**src/rtl/main_control_pkg.sv**
```systemverilog
// Shared encodings for the RV32I main control decoder: opcodes, ALU op
// classes, writeback selects and the packed control bundle.
// The JALR/AUIPC opcodes below are only decoded when MAIN_CTRL_EXT_OPS_EN is defined.
package main_control_pkg;

    localparam logic [6:0] OP_RTYPE  = 7'b0110011;
    localparam logic [6:0] OP_ITYPE  = 7'b0010011;
    localparam logic [6:0] OP_LOAD   = 7'b0000011;
    localparam logic [6:0] OP_STORE  = 7'b0100011;
    localparam logic [6:0] OP_BRANCH = 7'b1100011;
    localparam logic [6:0] OP_JAL    = 7'b1101111;
    localparam logic [6:0] OP_LUI    = 7'b0110111;
    localparam logic [6:0] OP_JALR   = 7'b1100111;
    localparam logic [6:0] OP_AUIPC  = 7'b0010111;

    localparam logic [2:0] ALUOP_ADD   = 3'b000;
    localparam logic [2:0] ALUOP_BR    = 3'b001;
    localparam logic [2:0] ALUOP_R     = 3'b010;
    localparam logic [2:0] ALUOP_I     = 3'b011;
    localparam logic [2:0] ALUOP_JUMP  = 3'b100;
    localparam logic [2:0] ALUOP_LUI   = 3'b101;
    localparam logic [2:0] ALUOP_AUIPC = 3'b110;

    localparam logic [1:0] WB_ALU = 2'b00;
    localparam logic [1:0] WB_MEM = 2'b01;
    localparam logic [1:0] WB_PC4 = 2'b10;

    // Field order matches the decode table: br mr m2r mw src rw aluop ill
    typedef struct packed {
        logic       branch;
        logic       memread;
        logic [1:0] memtoreg;
        logic       memwrite;
        logic       alusrc;
        logic       reg_write;
        logic [2:0] aluop;
        logic       illegal;
    } ctrl_t;

    localparam ctrl_t CTRL_ILLEGAL = '{branch: 1'b0, memread: 1'b0, memtoreg: WB_ALU,
                                       memwrite: 1'b0, alusrc: 1'b0, reg_write: 1'b0,
                                       aluop: ALUOP_ADD, illegal: 1'b1};

endpackage

```
**src/rtl/main_control_if.sv**
```systemverilog
// Decode request (en/opcode) and registered control strobes between the
// fetch/decode stage (master) and the main control unit (slave).
interface main_control_if;
    import main_control_pkg::*;

    logic       en;
    logic [6:0] opcode;
    logic       branch;
    logic       memread;
    logic [1:0] memtoreg;
    logic       memwrite;
    logic       alusrc;
    logic       reg_write;
    logic [2:0] aluop;
    logic       illegal;

    modport master (
        output en, opcode,
        input  branch, memread, memtoreg, memwrite, alusrc, reg_write, aluop, illegal
    );

    modport slave (
        input  en, opcode,
        output branch, memread, memtoreg, memwrite, alusrc, reg_write, aluop, illegal
    );
endinterface

```
**src/rtl/main_control_dec.sv**
```systemverilog
// Purely combinational opcode -> control bundle decoder.
// MAIN_CTRL_EXT_OPS_EN adds JALR and AUIPC; otherwise they decode as illegal.
module main_control_dec
    import main_control_pkg::*;
(
    input  logic [6:0] opcode,
    output ctrl_t      ctrl
);

    // Start from the illegal bundle so unknown or X/Z opcodes leave every strobe low
    always_comb begin
        ctrl = CTRL_ILLEGAL;
        case (opcode)
            OP_RTYPE:  ctrl = '{1'b0, 1'b0, WB_ALU, 1'b0, 1'b0, 1'b1, ALUOP_R,    1'b0};
            OP_ITYPE:  ctrl = '{1'b0, 1'b0, WB_ALU, 1'b0, 1'b1, 1'b1, ALUOP_I,    1'b0};
            OP_LOAD:   ctrl = '{1'b0, 1'b1, WB_MEM, 1'b0, 1'b1, 1'b1, ALUOP_ADD,  1'b0};
            OP_STORE:  ctrl = '{1'b0, 1'b0, WB_ALU, 1'b1, 1'b1, 1'b0, ALUOP_ADD,  1'b0};
            OP_BRANCH: ctrl = '{1'b1, 1'b0, WB_ALU, 1'b0, 1'b0, 1'b0, ALUOP_BR,   1'b0};
            OP_JAL:    ctrl = '{1'b1, 1'b0, WB_PC4, 1'b0, 1'b0, 1'b1, ALUOP_JUMP, 1'b0};
            OP_LUI:    ctrl = '{1'b0, 1'b0, WB_ALU, 1'b0, 1'b1, 1'b1, ALUOP_LUI,  1'b0};
`ifdef MAIN_CTRL_EXT_OPS_EN
            OP_JALR:   ctrl = '{1'b1, 1'b0, WB_PC4, 1'b0, 1'b1, 1'b1, ALUOP_JUMP,  1'b0};
            OP_AUIPC:  ctrl = '{1'b0, 1'b0, WB_ALU, 1'b0, 1'b1, 1'b1, ALUOP_AUIPC, 1'b0};
`endif
            default:   ctrl = CTRL_ILLEGAL;
        endcase
    end

endmodule

```
**src/rtl/main_control_unit.sv**
```systemverilog
// Main control unit for the single-cycle RV32I core: opcode decoder followed
// by one enable-gated, asynchronously reset output register (1-cycle latency).
// Optional JALR/AUIPC decode is enabled by defining MAIN_CTRL_EXT_OPS_EN.
module main_control_unit
    import main_control_pkg::*;
(
    input  logic          clk,
    input  logic          rst_n,
    main_control_if.slave bus
);

    ctrl_t ctrl_next;
    ctrl_t ctrl_reg;

    main_control_dec u_dec (
        .opcode (bus.opcode),
        .ctrl   (ctrl_next)
    );

    // Output register: cleared at once by reset, loads the decode only when enabled
    always_ff @(posedge clk or negedge rst_n) begin
        if (!rst_n) begin
            ctrl_reg <= '0;
        end else if (bus.en) begin
            ctrl_reg <= ctrl_next;
        end
    end

    assign bus.branch    = ctrl_reg.branch;
    assign bus.memread   = ctrl_reg.memread;
    assign bus.memtoreg  = ctrl_reg.memtoreg;
    assign bus.memwrite  = ctrl_reg.memwrite;
    assign bus.alusrc    = ctrl_reg.alusrc;
    assign bus.reg_write = ctrl_reg.reg_write;
    assign bus.aluop     = ctrl_reg.aluop;
    assign bus.illegal   = ctrl_reg.illegal;

endmodule

```
**src/flat_wrapper.sv**
```systemverilog
// flat-port wrapper written by rule: the top's interface ports become plain ports
module main_control_unit_flat import main_control_pkg::*;
  (clk, rst_n, bus_en, bus_opcode, bus_branch, bus_memread, bus_memtoreg, bus_memwrite, bus_alusrc, bus_reg_write, bus_aluop, bus_illegal);
  main_control_if bus_i ();
  input  logic clk;
  input  logic rst_n;
  input wire logic [$bits(bus_i.en)-1:0] bus_en;
  input wire logic [$bits(bus_i.opcode)-1:0] bus_opcode;
  output wire logic [$bits(bus_i.branch)-1:0] bus_branch;
  output wire logic [$bits(bus_i.memread)-1:0] bus_memread;
  output wire logic [$bits(bus_i.memtoreg)-1:0] bus_memtoreg;
  output wire logic [$bits(bus_i.memwrite)-1:0] bus_memwrite;
  output wire logic [$bits(bus_i.alusrc)-1:0] bus_alusrc;
  output wire logic [$bits(bus_i.reg_write)-1:0] bus_reg_write;
  output wire logic [$bits(bus_i.aluop)-1:0] bus_aluop;
  output wire logic [$bits(bus_i.illegal)-1:0] bus_illegal;
  assign bus_i.en = bus_en;
  assign bus_i.opcode = bus_opcode;
  assign bus_branch = bus_i.branch;
  assign bus_memread = bus_i.memread;
  assign bus_memtoreg = bus_i.memtoreg;
  assign bus_memwrite = bus_i.memwrite;
  assign bus_alusrc = bus_i.alusrc;
  assign bus_reg_write = bus_i.reg_write;
  assign bus_aluop = bus_i.aluop;
  assign bus_illegal = bus_i.illegal;
  main_control_unit u_core (.clk(clk), .rst_n(rst_n), .bus(bus_i));
endmodule
```
**config.mk**
```make
export PLATFORM = asap7
export DESIGN_NAME = main_control_unit_flat
export DESIGN_NICKNAME = d
export VERILOG_FILES = /design/src/rtl/main_control_pkg.sv /design/src/rtl/main_control_if.sv /design/src/rtl/main_control_dec.sv /design/src/rtl/main_control_unit.sv /design/src/flat_wrapper.sv
export SDC_FILE = /design/constraint.sdc
export NUM_CORES = 1
export LEC_CHECK = 0
export BUFFER_PORTS_ARGS = -buffer_cell BUFx4_ASAP7_75t_R
export CAP_MARGIN = 25
export CORE_AREA = 1 1 5.1 5.3
export CORNER = WC
export CTS_CLUSTER_DIAMETER = 15
export DETAILED_ROUTE_END_ITERATION = 12
export DIE_AREA = 0 0 6.1 6.3
export PLACE_DENSITY = 0.93
export SLEW_MARGIN = 10
export SYNTH_ARGS = -nofsm -noshare
export SYNTH_HDL_FRONTEND = slang
export SYNTH_SLANG_ARGS = --single-unit
```
**constraint.sdc**
```tcl
# times in ps, capacitances in fF
create_clock -name clk -period 440 [get_ports clk]
set_input_delay 0 -clock clk [delete_from_list [all_inputs] [get_ports clk]]
set_output_delay 0 -clock clk [all_outputs]
set_load 2 [all_outputs]
```
---- Yosys cells after proc, flatten, opt, wreduce, memory -nomap -nowiden ----
Cells that the tools add are included.
storage, ports and cells
  register bits after elaboration ......... 11
  bits of input ports ..................... 10
  output and inout port bits .............. 11
  logic and storage cells ................. 16
cells by class
  equal/unequal tests ..................... 7
  mux-type cells .......................... 1
operators with widths
  cell                  count
  $pmux W11 S7          1
  $eq A7 B6 Y1 const B  3
  $eq A7 B7 Y1 const B  2
  $eq A7 B2 Y1 const B  1
  $eq A7 B5 Y1 const B  1

---- Logic depth before layout (Yosys ltp) ----
Gate-level depths: netlist of run 1.
  depth after elaboration ................. 2
  gate-level depth with buffers ........... 4
  gate-level depth less buffers ........... 4

---- Modules after synthesis ----
A second synthesis of run 1 with hierarchy kept.
unflattened totals
  cells, all modules ...................... 83
  area, all modules ....................... 10.527 um2
by module, submodules not included
  module             instances  cells each  area an instance (um2)  sequential area each (um2)
  main_control_unit  1          47          7.130                   4.170
  main_control_dec   1          36          3.397                   0.000

---- Least setup slack after synthesis of run 1 ----
OpenSTA, ideal clock, no wires.
  kind .................................... input port to flip-flop
  start point ............................. input bus_opcode[5]
  end point ............................... register u_core.ctrl_reg (netlist bit u_core.bus.alusrc)
  library setup time ...................... 38.5 ps
  arrival ................................. 186.4 ps
  data required time ...................... 401.5 ps
  path slack .............................. 215.1 ps
  stages .................................. 4
  buffers on the path ..................... 0
  cells stage by stage .................... XOR2x2 > OR5x1 > OA211x2 > AOI21x1
between the ends
  word-level cells in the longest chain between the ends .. 2
  elaborated cells on any way between the ends .. 8
  classes of those cells .................. 7 x eq/ne; 1 x mux
RTL lines
  what                                        RTL line                 text
  start, declared                             flat_wrapper.sv:8        input wire logic [$bits(bus_i.opcode)-1:0] bus_opcode;
  $eq A7 B6 Y1, or another cell as far along  main_control_dec.sv:13   case (opcode)
  $pmux W11 S7 *                              main_control_dec.sv:13
  end signal, assigned                        main_control_unit.sv:25  ctrl_reg <= ctrl_next;
  end, declared                               main_control_unit.sv:13  ctrl_t ctrl_reg;
Every way passes the cells marked *; elsewhere a longest branch is shown, timed or not.
A chain may end at the register's enable or synchronous reset.

==> results of run 1 <==
[metrics by stage]
step | hold slack [ps] | std cells | util
floorplan | -28.25 | 74 | -
global placement | 6.239 | 122 | 0.7084
detailed placement | 6.395 | 122 | 0.7084
CTS | 2.534 | 131 | 0.7484
global route | 2.495 | 131 | 0.7484
finish | 2.593 | 131 | 0.7484
[cell type report]
cell class                 count  share of cell area
timing repair buffer          26              0.2019
inverter                      15             0.05344
tie                           10             0.03563
sequential                    10              0.3088
clock buffer                   3             0.01781
multi-input combinational     37              0.3112
tap                           30             0.07126
[sequential cells by signal, indices dropped and copies added, names as in the netlist]
| register | count |
|---|---|
| u_core.bus.aluop | 3 |
| u_core.bus.reg_write | 1 |
| u_core.bus.alusrc | 1 |
| u_core.bus.branch | 1 |
| u_core.bus.illegal | 1 |
| u_core.bus.memwrite | 1 |
| u_core.bus.memtoreg | 2 |
[layout by cell type, fill, tap and decap left out, types with 2 or more instances in the layout]
| cell | netlist | routed |
|---|---|---|
| BUFx2 | 2 | 9 |
| OR4x1 | 2 | 2 |
| AND3x1 | 2 | 2 |
| AND4x1 | 3 | 3 |
| OAI21x1 | 3 | 3 |
| OR3x1 | 2 | 2 |
| AOI21x1 | 4 | 4 |
| TIEHIx1 | 1 | 10 |
| BUFx4 | 0 | 20 |
| OR2x2 | 3 | 3 |
| OR5x1 | 3 | 3 |
| NAND2x1 | 4 | 4 |
| DFFASRHQNx1 | 10 | 10 |
| INVx1 | 15 | 15 |
| NOR2x1 | 3 | 3 |
| AO21x1 | 4 | 4 |
[cell families after synthesis]
family,Yosys count,synth area share
simple gates,22,0.2466
buf+inv,17,0.09483
compound gates,14,0.1862
flops,10,0.4483
xor+xnor,1,0.01897
other cells,1,0.005172
[critical path: stages (launching register included)]
cell and delay [ps]:
DFFASRHQNx1 102, INVx1 26, BUFx4 42
[synth_stat cells (all sizes together) (2+ instances only)]
master	instances	area [um2]
AND3	2	0.1750
AND4	3	0.3062
AO21	4	0.3499
AOI21	4	0.4666
BUF	2	0.1458
DFFASRHQN	10	3.791
INV	15	0.6561
NAND2	4	0.3499
NOR2	3	0.2624
OAI21	3	0.3499
OR2	3	0.2624
OR3	2	0.1750
OR4	2	0.2041
OR5	3	0.3499
[power by group through the flow]
stage,Clock (W),Combinational [W],Sequential [W]
floorplan,0,0.00000536,0.0000161
global placement,0,0.0000101,0.0000161
detailed placement,0,0.0000103,0.0000162
CTS,0.0000115,0.0000109,0.0000159
global route,0.0000123,0.0000114,0.0000159
finish,0.0000115,0.0000109,0.0000158
[final timing paths]
check | from | endpoint | slack (ps) | depth (start not counted)
min in group asynchronous | rst_n | u_core.bus.memtoreg[1] | 20 | 4
hold / removal | bus_en | u_core.bus.memwrite | 3 | 3
setup reg to reg | u_core.bus.memtoreg[0] | u_core.bus.memtoreg[0] | 255 | 2
max in group asynchronous | rst_n | u_core.bus.illegal | 397 | 4
setup / recovery | u_core.bus.memtoreg[0] | bus_memread | 214 | 2
hold reg to reg | u_core.bus.memwrite | u_core.bus.memwrite | 82 | 1
[routing by layer]
layer,global-route usage,vias to the layer above
M7,0,-
M6,0,0
M5,0.03264,0
M4,0.02064,10
M3,0.1058,39
M2,0.09623,351
M1,-,279
==> impl_results.md, run 1 <==
- Setup TNS: 0 ps
- Post-route setup slack: 214.4 ps
- Main synth FF type: DFFASRHQNx1
- P_int: 0.00002581 W
- Clock power share: 0.300
- M2 WL: 47 um
- Postcts setup bufs: 0
- Crit path required time: 440 ps
- Clock skew: 0 ps
- # setup viols final: 0
- Design area: 12.28 um2
- Flop pwr share: 0.415
- Clk slew on worst S/H paths: 26 ps
- Die Y: 6.300 um
- FF+latch count, synth: 10
- CTS Hold Bufs: 6
- VDD IR max: 1.022 mV
- Remaining Overflow, GRT: 0
- Max Cap Viol: 0
- Num CTS Buffers: 3
- Worst-Margin Slew: 106.6 ps
- Worst-Skew Late Latency: 55 ps
- Routed len/inst: 1.130 um
- # rows: 15
- Pwr/cell area: 3109 nW/um2
- Clk Tree Root Cell: BUFx2
- Number of global-route vias before repair: 673
- Post_cts resized: 0
- Area post-placement: 11.62 um2
- Core box area: 16.40 um2
- Inserted Diodes: 0
- Count of cell types in the netlist: 19
- Post-Synthesis Cells: 65
- DRC violations left: 0
- CP Launch Type: flop
- Asr flop ratio synth: 1.000
- Min-Delay Path Class: input port to flop
- DP HPWL: 124.2 um
- Multi-input logic area: 3.820 um2
- Static leakage: 133.7 nW
- Die width: 6.100 um
- Arrival @ worst endpoint: 226 ps
- CTS tree: done
- Sequential Area: 3.791 um2
- Initial core utilization: 0.5155
- Pre-CTS WS: 160.9 ps
- Max Freq: 4433 MHz
- Mapped cell area: 8.456 um2
- Routed wire length: 148 um
- Clock Sink Count: 10
- Router iterations before antenna repair: 2
- Largest net degree at the start of global routing: 13
- DR WL M4: 16 um
- Vias per inst: 5.183
- Die ar.: 38.43 um2
- Pins over their slew limit: 0
- Sequential cell area fraction in the yosys report: 0.4483
- # fillers: 85
- Synth Area per Inst: 0.1301 um2
- Final Cycle Share: 0.5127
- Synthesis warning total: 1
- Total GRT Usage: 0.05214
- Crit Path Max Fanout: 2
- Top sig layer: M5
- Area growth syn-to-layout: 45.18%
- Crit Path Category: flop to primary output
- Normalized max-slew margin: 0.6670
- DR iter-0 viols: 11
- Status: completed
- Post-layout min period: 225.6 ps
- GP Congestion: 0.4803
- Nets: 113
- RSZ-0062 raised after global routing: no
- CTS max path bufs: 2
- Total number of vias: 679
- Switching portion of total power: 0.3203
- Port bufs: 20
- Wire length on M3: 77 um
- Io pins: 21
- Combinational share of power: 0.285
- Sw power: 0.00001223 W
- # H-tree levels: 1
- Crit path capture type: primary output
- Share of layout cells above drive strength 1: 0.3366
- First-pass GRT wire length: 258 um
- Final hold vios: 0
- Antenna viol nets, final: 0
- Pwr Total: 0.00003817 W
(Power assumes the default switching activity.)
==> run 2, diff against run 1 <==
ABC_AREA = 1   (was not set)
CORE_AREA = not set   (was 1 1 5.1 5.3)
CORE_MARGIN = 1   (was not set)
CORE_UTILIZATION = 53   (was not set)
DIE_AREA = not set   (was 0 0 6.1 6.3)
PLACE_DENSITY = 0.92   (was 0.93)
clock period = 215 ps   (was 440 ps; I/O delays follow)
==> run 2 against run 1 <==
Net effect: sequential share of layout area shrank 6.6 points; power grew 140%; first-iteration DRC count fell by 18%; combinational power rose to 3.1 times the previous value; setup slack worse by 210 ps; critical path depth is the same; utilization grew 4.7 points; non-clock buffer count rose by 7; sequential power is 110% higher.
==> impl_results.md, run 2 <==
- Status: completed (unchanged)
- Worst-Margin Slew: 93.98 ps (was 106.6 ps)
- Top-count cell post-synth: NOR2x1 (was INVx1)
- Routed wire length: 198 um (was 148 um)
- Share of layout cells above drive strength 1: 0.4219 (was 0.3366)
- # rows: 16 (was 15)
- Sw power: 0.00003262 W (was 0.00001223 W)
- Mapped cell area: 11.04 um2 (was 8.456 um2)
- M3 usage: 0.1425 (was 0.1058)
- First-pass GRT wire length: 345 um (was 258 um)
- Clk slew on worst S/H paths: 27 ps (was 26 ps)
- Final hold vios: 0 (unchanged)
- Total number of vias: 838 (was 679)
- Clk Tree Root Cell: BUFx2 (unchanged)
- Normalized max-slew margin: 0.7063 (was 0.6670)
- Remaining Overflow, GRT: 0 (unchanged)
- Commonest cells in the synthesized netlist: NOR2x1, NAND2x1, INVx1 (was INVx1, DFFASRHQNx1, AO21x1, AOI21x1, NAND2x1)
- Crit Path Max Fanout: 2 (unchanged)
- Max reg flops: 3 (unchanged)
- Static leakage: 166.6 nW (was 133.7 nW)
- Worst flop-to-flop path endpoint: u_core.bus.aluop[2] (was u_core.bus.memtoreg[0])
- CTS tree: done (unchanged)
- Min-Delay Path Class: input port to flop (unchanged)
- Fin Hold WS: 14.01 ps (was 2.593 ps)
- Clock Sink Count: 10 (unchanged)
- Port bufs: 20 (unchanged)
- Initial core utilization: 0.5632 (was 0.5155)
- Die ar.: 43.07 um2 (was 38.43 um2)
- Pwr/cell area: 5846 nW/um2 (was 3109 nW/um2)
- Die width: 6.563 um (was 6.100 um)
- Yosys top cell by area: DFFASRHQNx1 (unchanged)
- Arrival @ worst endpoint: 214 ps (was 226 ps)
- # fillers: 102 (was 85)
- Synth Area per Inst: 0.1283 um2 (was 0.1301 um2)
- Nets: 140 (was 113)
- Switching portion of total power: 0.3580 (was 0.3203)
- DP HPWL: 159.4 um (was 124.2 um)
- Clock skew: 0 ps (unchanged)
- Area growth syn-to-layout: 41.22% (was 45.18%)
- Routed len/inst: 1.238 um (was 1.130 um)
- Main synth FF type: DFFASRHQNx1 (unchanged)
- # H-tree levels: 1 (unchanged)
- Max Freq: 4673 MHz
- Antenna viol nets, final: 0 (unchanged)
- Final Cycle Share: 0.9953
- Setup TNS: 0 ps (unchanged)
- Flop pwr share: 0.363 (was 0.415)
- Top Usage Layer GRT: M3 (unchanged)
- Number of global-route vias before repair: 804 (was 673)
- Total GRT Usage: 0.06462 (was 0.05214)
- Synthesis warning total: 1 (unchanged)
- VDD IR max: 2.542 mV (was 1.022 mV)
- Util after Layout: 0.7954 (was 0.7484)
- M2 GRT Util: 0.1194 (was 0.09623)
- Io pins: 21 (unchanged)
- FF+latch count, synth: 10 (unchanged)
- CTS max path bufs: 2 (unchanged)
- Post-layout min period: 214.0 ps
- P_int: 0.00005833 W (was 0.00002581 W)
- Crit path capture type: primary output (unchanged)
- Post-Synthesis Cells: 86 (was 65)
- Largest net degree at the start of global routing: 12 (was 13)
- Pins over their slew limit: 0 (unchanged)
- Fin cells: 160 (was 131)
- Crit Path Category: flop to primary output (unchanged)
- Sequential cell area fraction in the yosys report: 0.3435 (was 0.4483)
- # setup viols final: 0 (unchanged)
- R2r setup slk: 8 ps (was 255 ps)
- Die Y: 6.563 um (was 6.300 um)
- Worst R2R Path Depth: 3 (was 2)
- Inserted Diodes: 0 (unchanged)
- M4 global-route usage: 0.01980 (was 0.02064)
- CP Launch Type: flop (unchanged)
- Clock power share: 0.268 (was 0.300)
- Most frequent cells in the layout: NOR2x1, BUFx2, NAND2x1, BUFx4 (was BUFx4, INVx1, DFFASRHQNx1, TIEHIx1, BUFx2)
- Hold Path Sink: u_core.bus.aluop[2] (was u_core.bus.memwrite)
- Hold Path Origin: bus_en (unchanged)
- Router iterations before antenna repair: 2 (unchanged)
- Placed Cells: 146 (was 122)
- Worst-Skew Late Latency: 56 ps (was 55 ps)
- Worst R2R Start: u_core.bus.aluop[2] (was u_core.bus.memtoreg[0])
- Crit path required time: 215 ps (was 440 ps)
- Num CTS Buffers: 3 (unchanged)
- Vias per inst: 5.238 (was 5.183)
- Count of cell types in the netlist: 21 (was 19)
- Combinational share of power: 0.369 (was 0.285)
- Max Cap Viol: 0 (unchanged)
- Top-area cell type share of the netlist area: 0.3435 (was 0.4483)
- GP Congestion: 0.4666 (was 0.4803)
- Hold Path Stages: 4 (was 3)
- DRC violations left: 0 (unchanged)
- Commonest non-fill, non-tap cell in the layout: NOR2x1 (was BUFx4)
- Synth area leaders: DFFASRHQNx1, NOR2x1, NAND2x1 (was DFFASRHQNx1, INVx1, AOI21x1)
- RSZ-0062 raised after global routing: yes (was no)
- Pwr Total: 0.00009111 W (was 0.00003817 W)
- Core box area: 19.60 um2 (was 16.40 um2)
- Asr flop ratio synth: 1.000 (unchanged)
- DR iter-0 viols: 9 (was 11)
==> run 2: cell types whose count changed in the layout (fill, tap and decap cells not counted), sizes merged, moves of 3 or more <==
| cell | previous run | this run |
|---|---|---|
| NAND2 | 4 | 16 |
| OR2 | 3 | 0 |
| AND4 | 3 | 0 |
| NOR3 | 0 | 3 |
| OA21 | 0 | 4 |
| BUF | 29 | 36 |
| OR5 | 3 | 0 |
| NOR2 | 3 | 17 |
| NAND3 | 0 | 3 |
==> run 2: layout make-up <==
type                       count  area (um2)  area share
timing repair buffer          33       3.222      0.2067
clock buffer                   3      0.2187     0.01403
sequential                    10       3.791      0.2432
multi-input combinational     57       6.211      0.3985
inverter                      15      0.7727     0.04958
tie                           10      0.4374     0.02806
tap                           32      0.9331     0.05987
==> run 2: kinds of logic after synthesis <==
family | share of synthesized area
flops | 0.3435
compound gates | 0.1532
simple gates | 0.4095
other cells | 0.003963
buf+inv | 0.08983
==> run 2: stage by stage <==
stage / setup WS (ps) / area [um2]
floorplan: 15.72 / 11.43
global placement: 6.996 / 14.38
detailed placement: 3.818 / 14.38
CTS: 1.655 / 15.16
global route: -6.636 / 15.59
finish: 1.004 / 15.59
==> run 2: worst max-delay path, cell delays in order, from the launching register on <==
cell and delay [ps]:
DFFASRHQNx1 102, INVx1 25, BUFx4f 30
==> run 2: timing repair <==
item / in CTS / in global routing
cloned: 0 / 0
hold buffers: 5 / 0
setup buffers: 2 / 4
resized for setup: 4 / 8
hold endpoints to repair: 12 / 0
pin swaps: 0 / 0
setup endpoints to repair: 7 / 10
==> run 2: worst max-delay path by stage <==
stage / from / end / slack (ps) / cells after the start
6_report: u_core.bus.branch / bus_branch / 1 / 2
5_1_grt: u_core.bus.branch / bus_branch / -7 / 2
4_1_cts: u_core.bus.memtoreg[0] / bus_memread / 2 / 2
3_5_place_dp: bus_opcode[6] / u_core.bus.alusrc / 4 / 7
3_3_place_gp: bus_opcode[6] / u_core.bus.alusrc / 7 / 7
2_1_floorplan: u_core.bus.reg_write / u_core.bus.reg_write / 16 / 3
==> run 2: per-layer routing <==
metal  share of wire  wire (um)  up-vias
M1                 -          -      336
M2              0.33         65      444
M3              0.55        108       46
M4             0.081         16       12
M5             0.040          8        0
M6                 0          0        0
M7                 0          0        -
==> run 2: power by group through the flow <==
stage,logic (W),registers [W],clock network (W)
2_1_floorplan,0.0000184,0.0000336,0
3_3_place_gp,0.0000302,0.0000337,0
3_5_place_dp,0.0000307,0.0000337,0
4_1_cts,0.0000323,0.0000331,0.0000245
5_1_grt,0.0000353,0.0000332,0.0000265
6_report,0.0000336,0.0000331,0.0000244
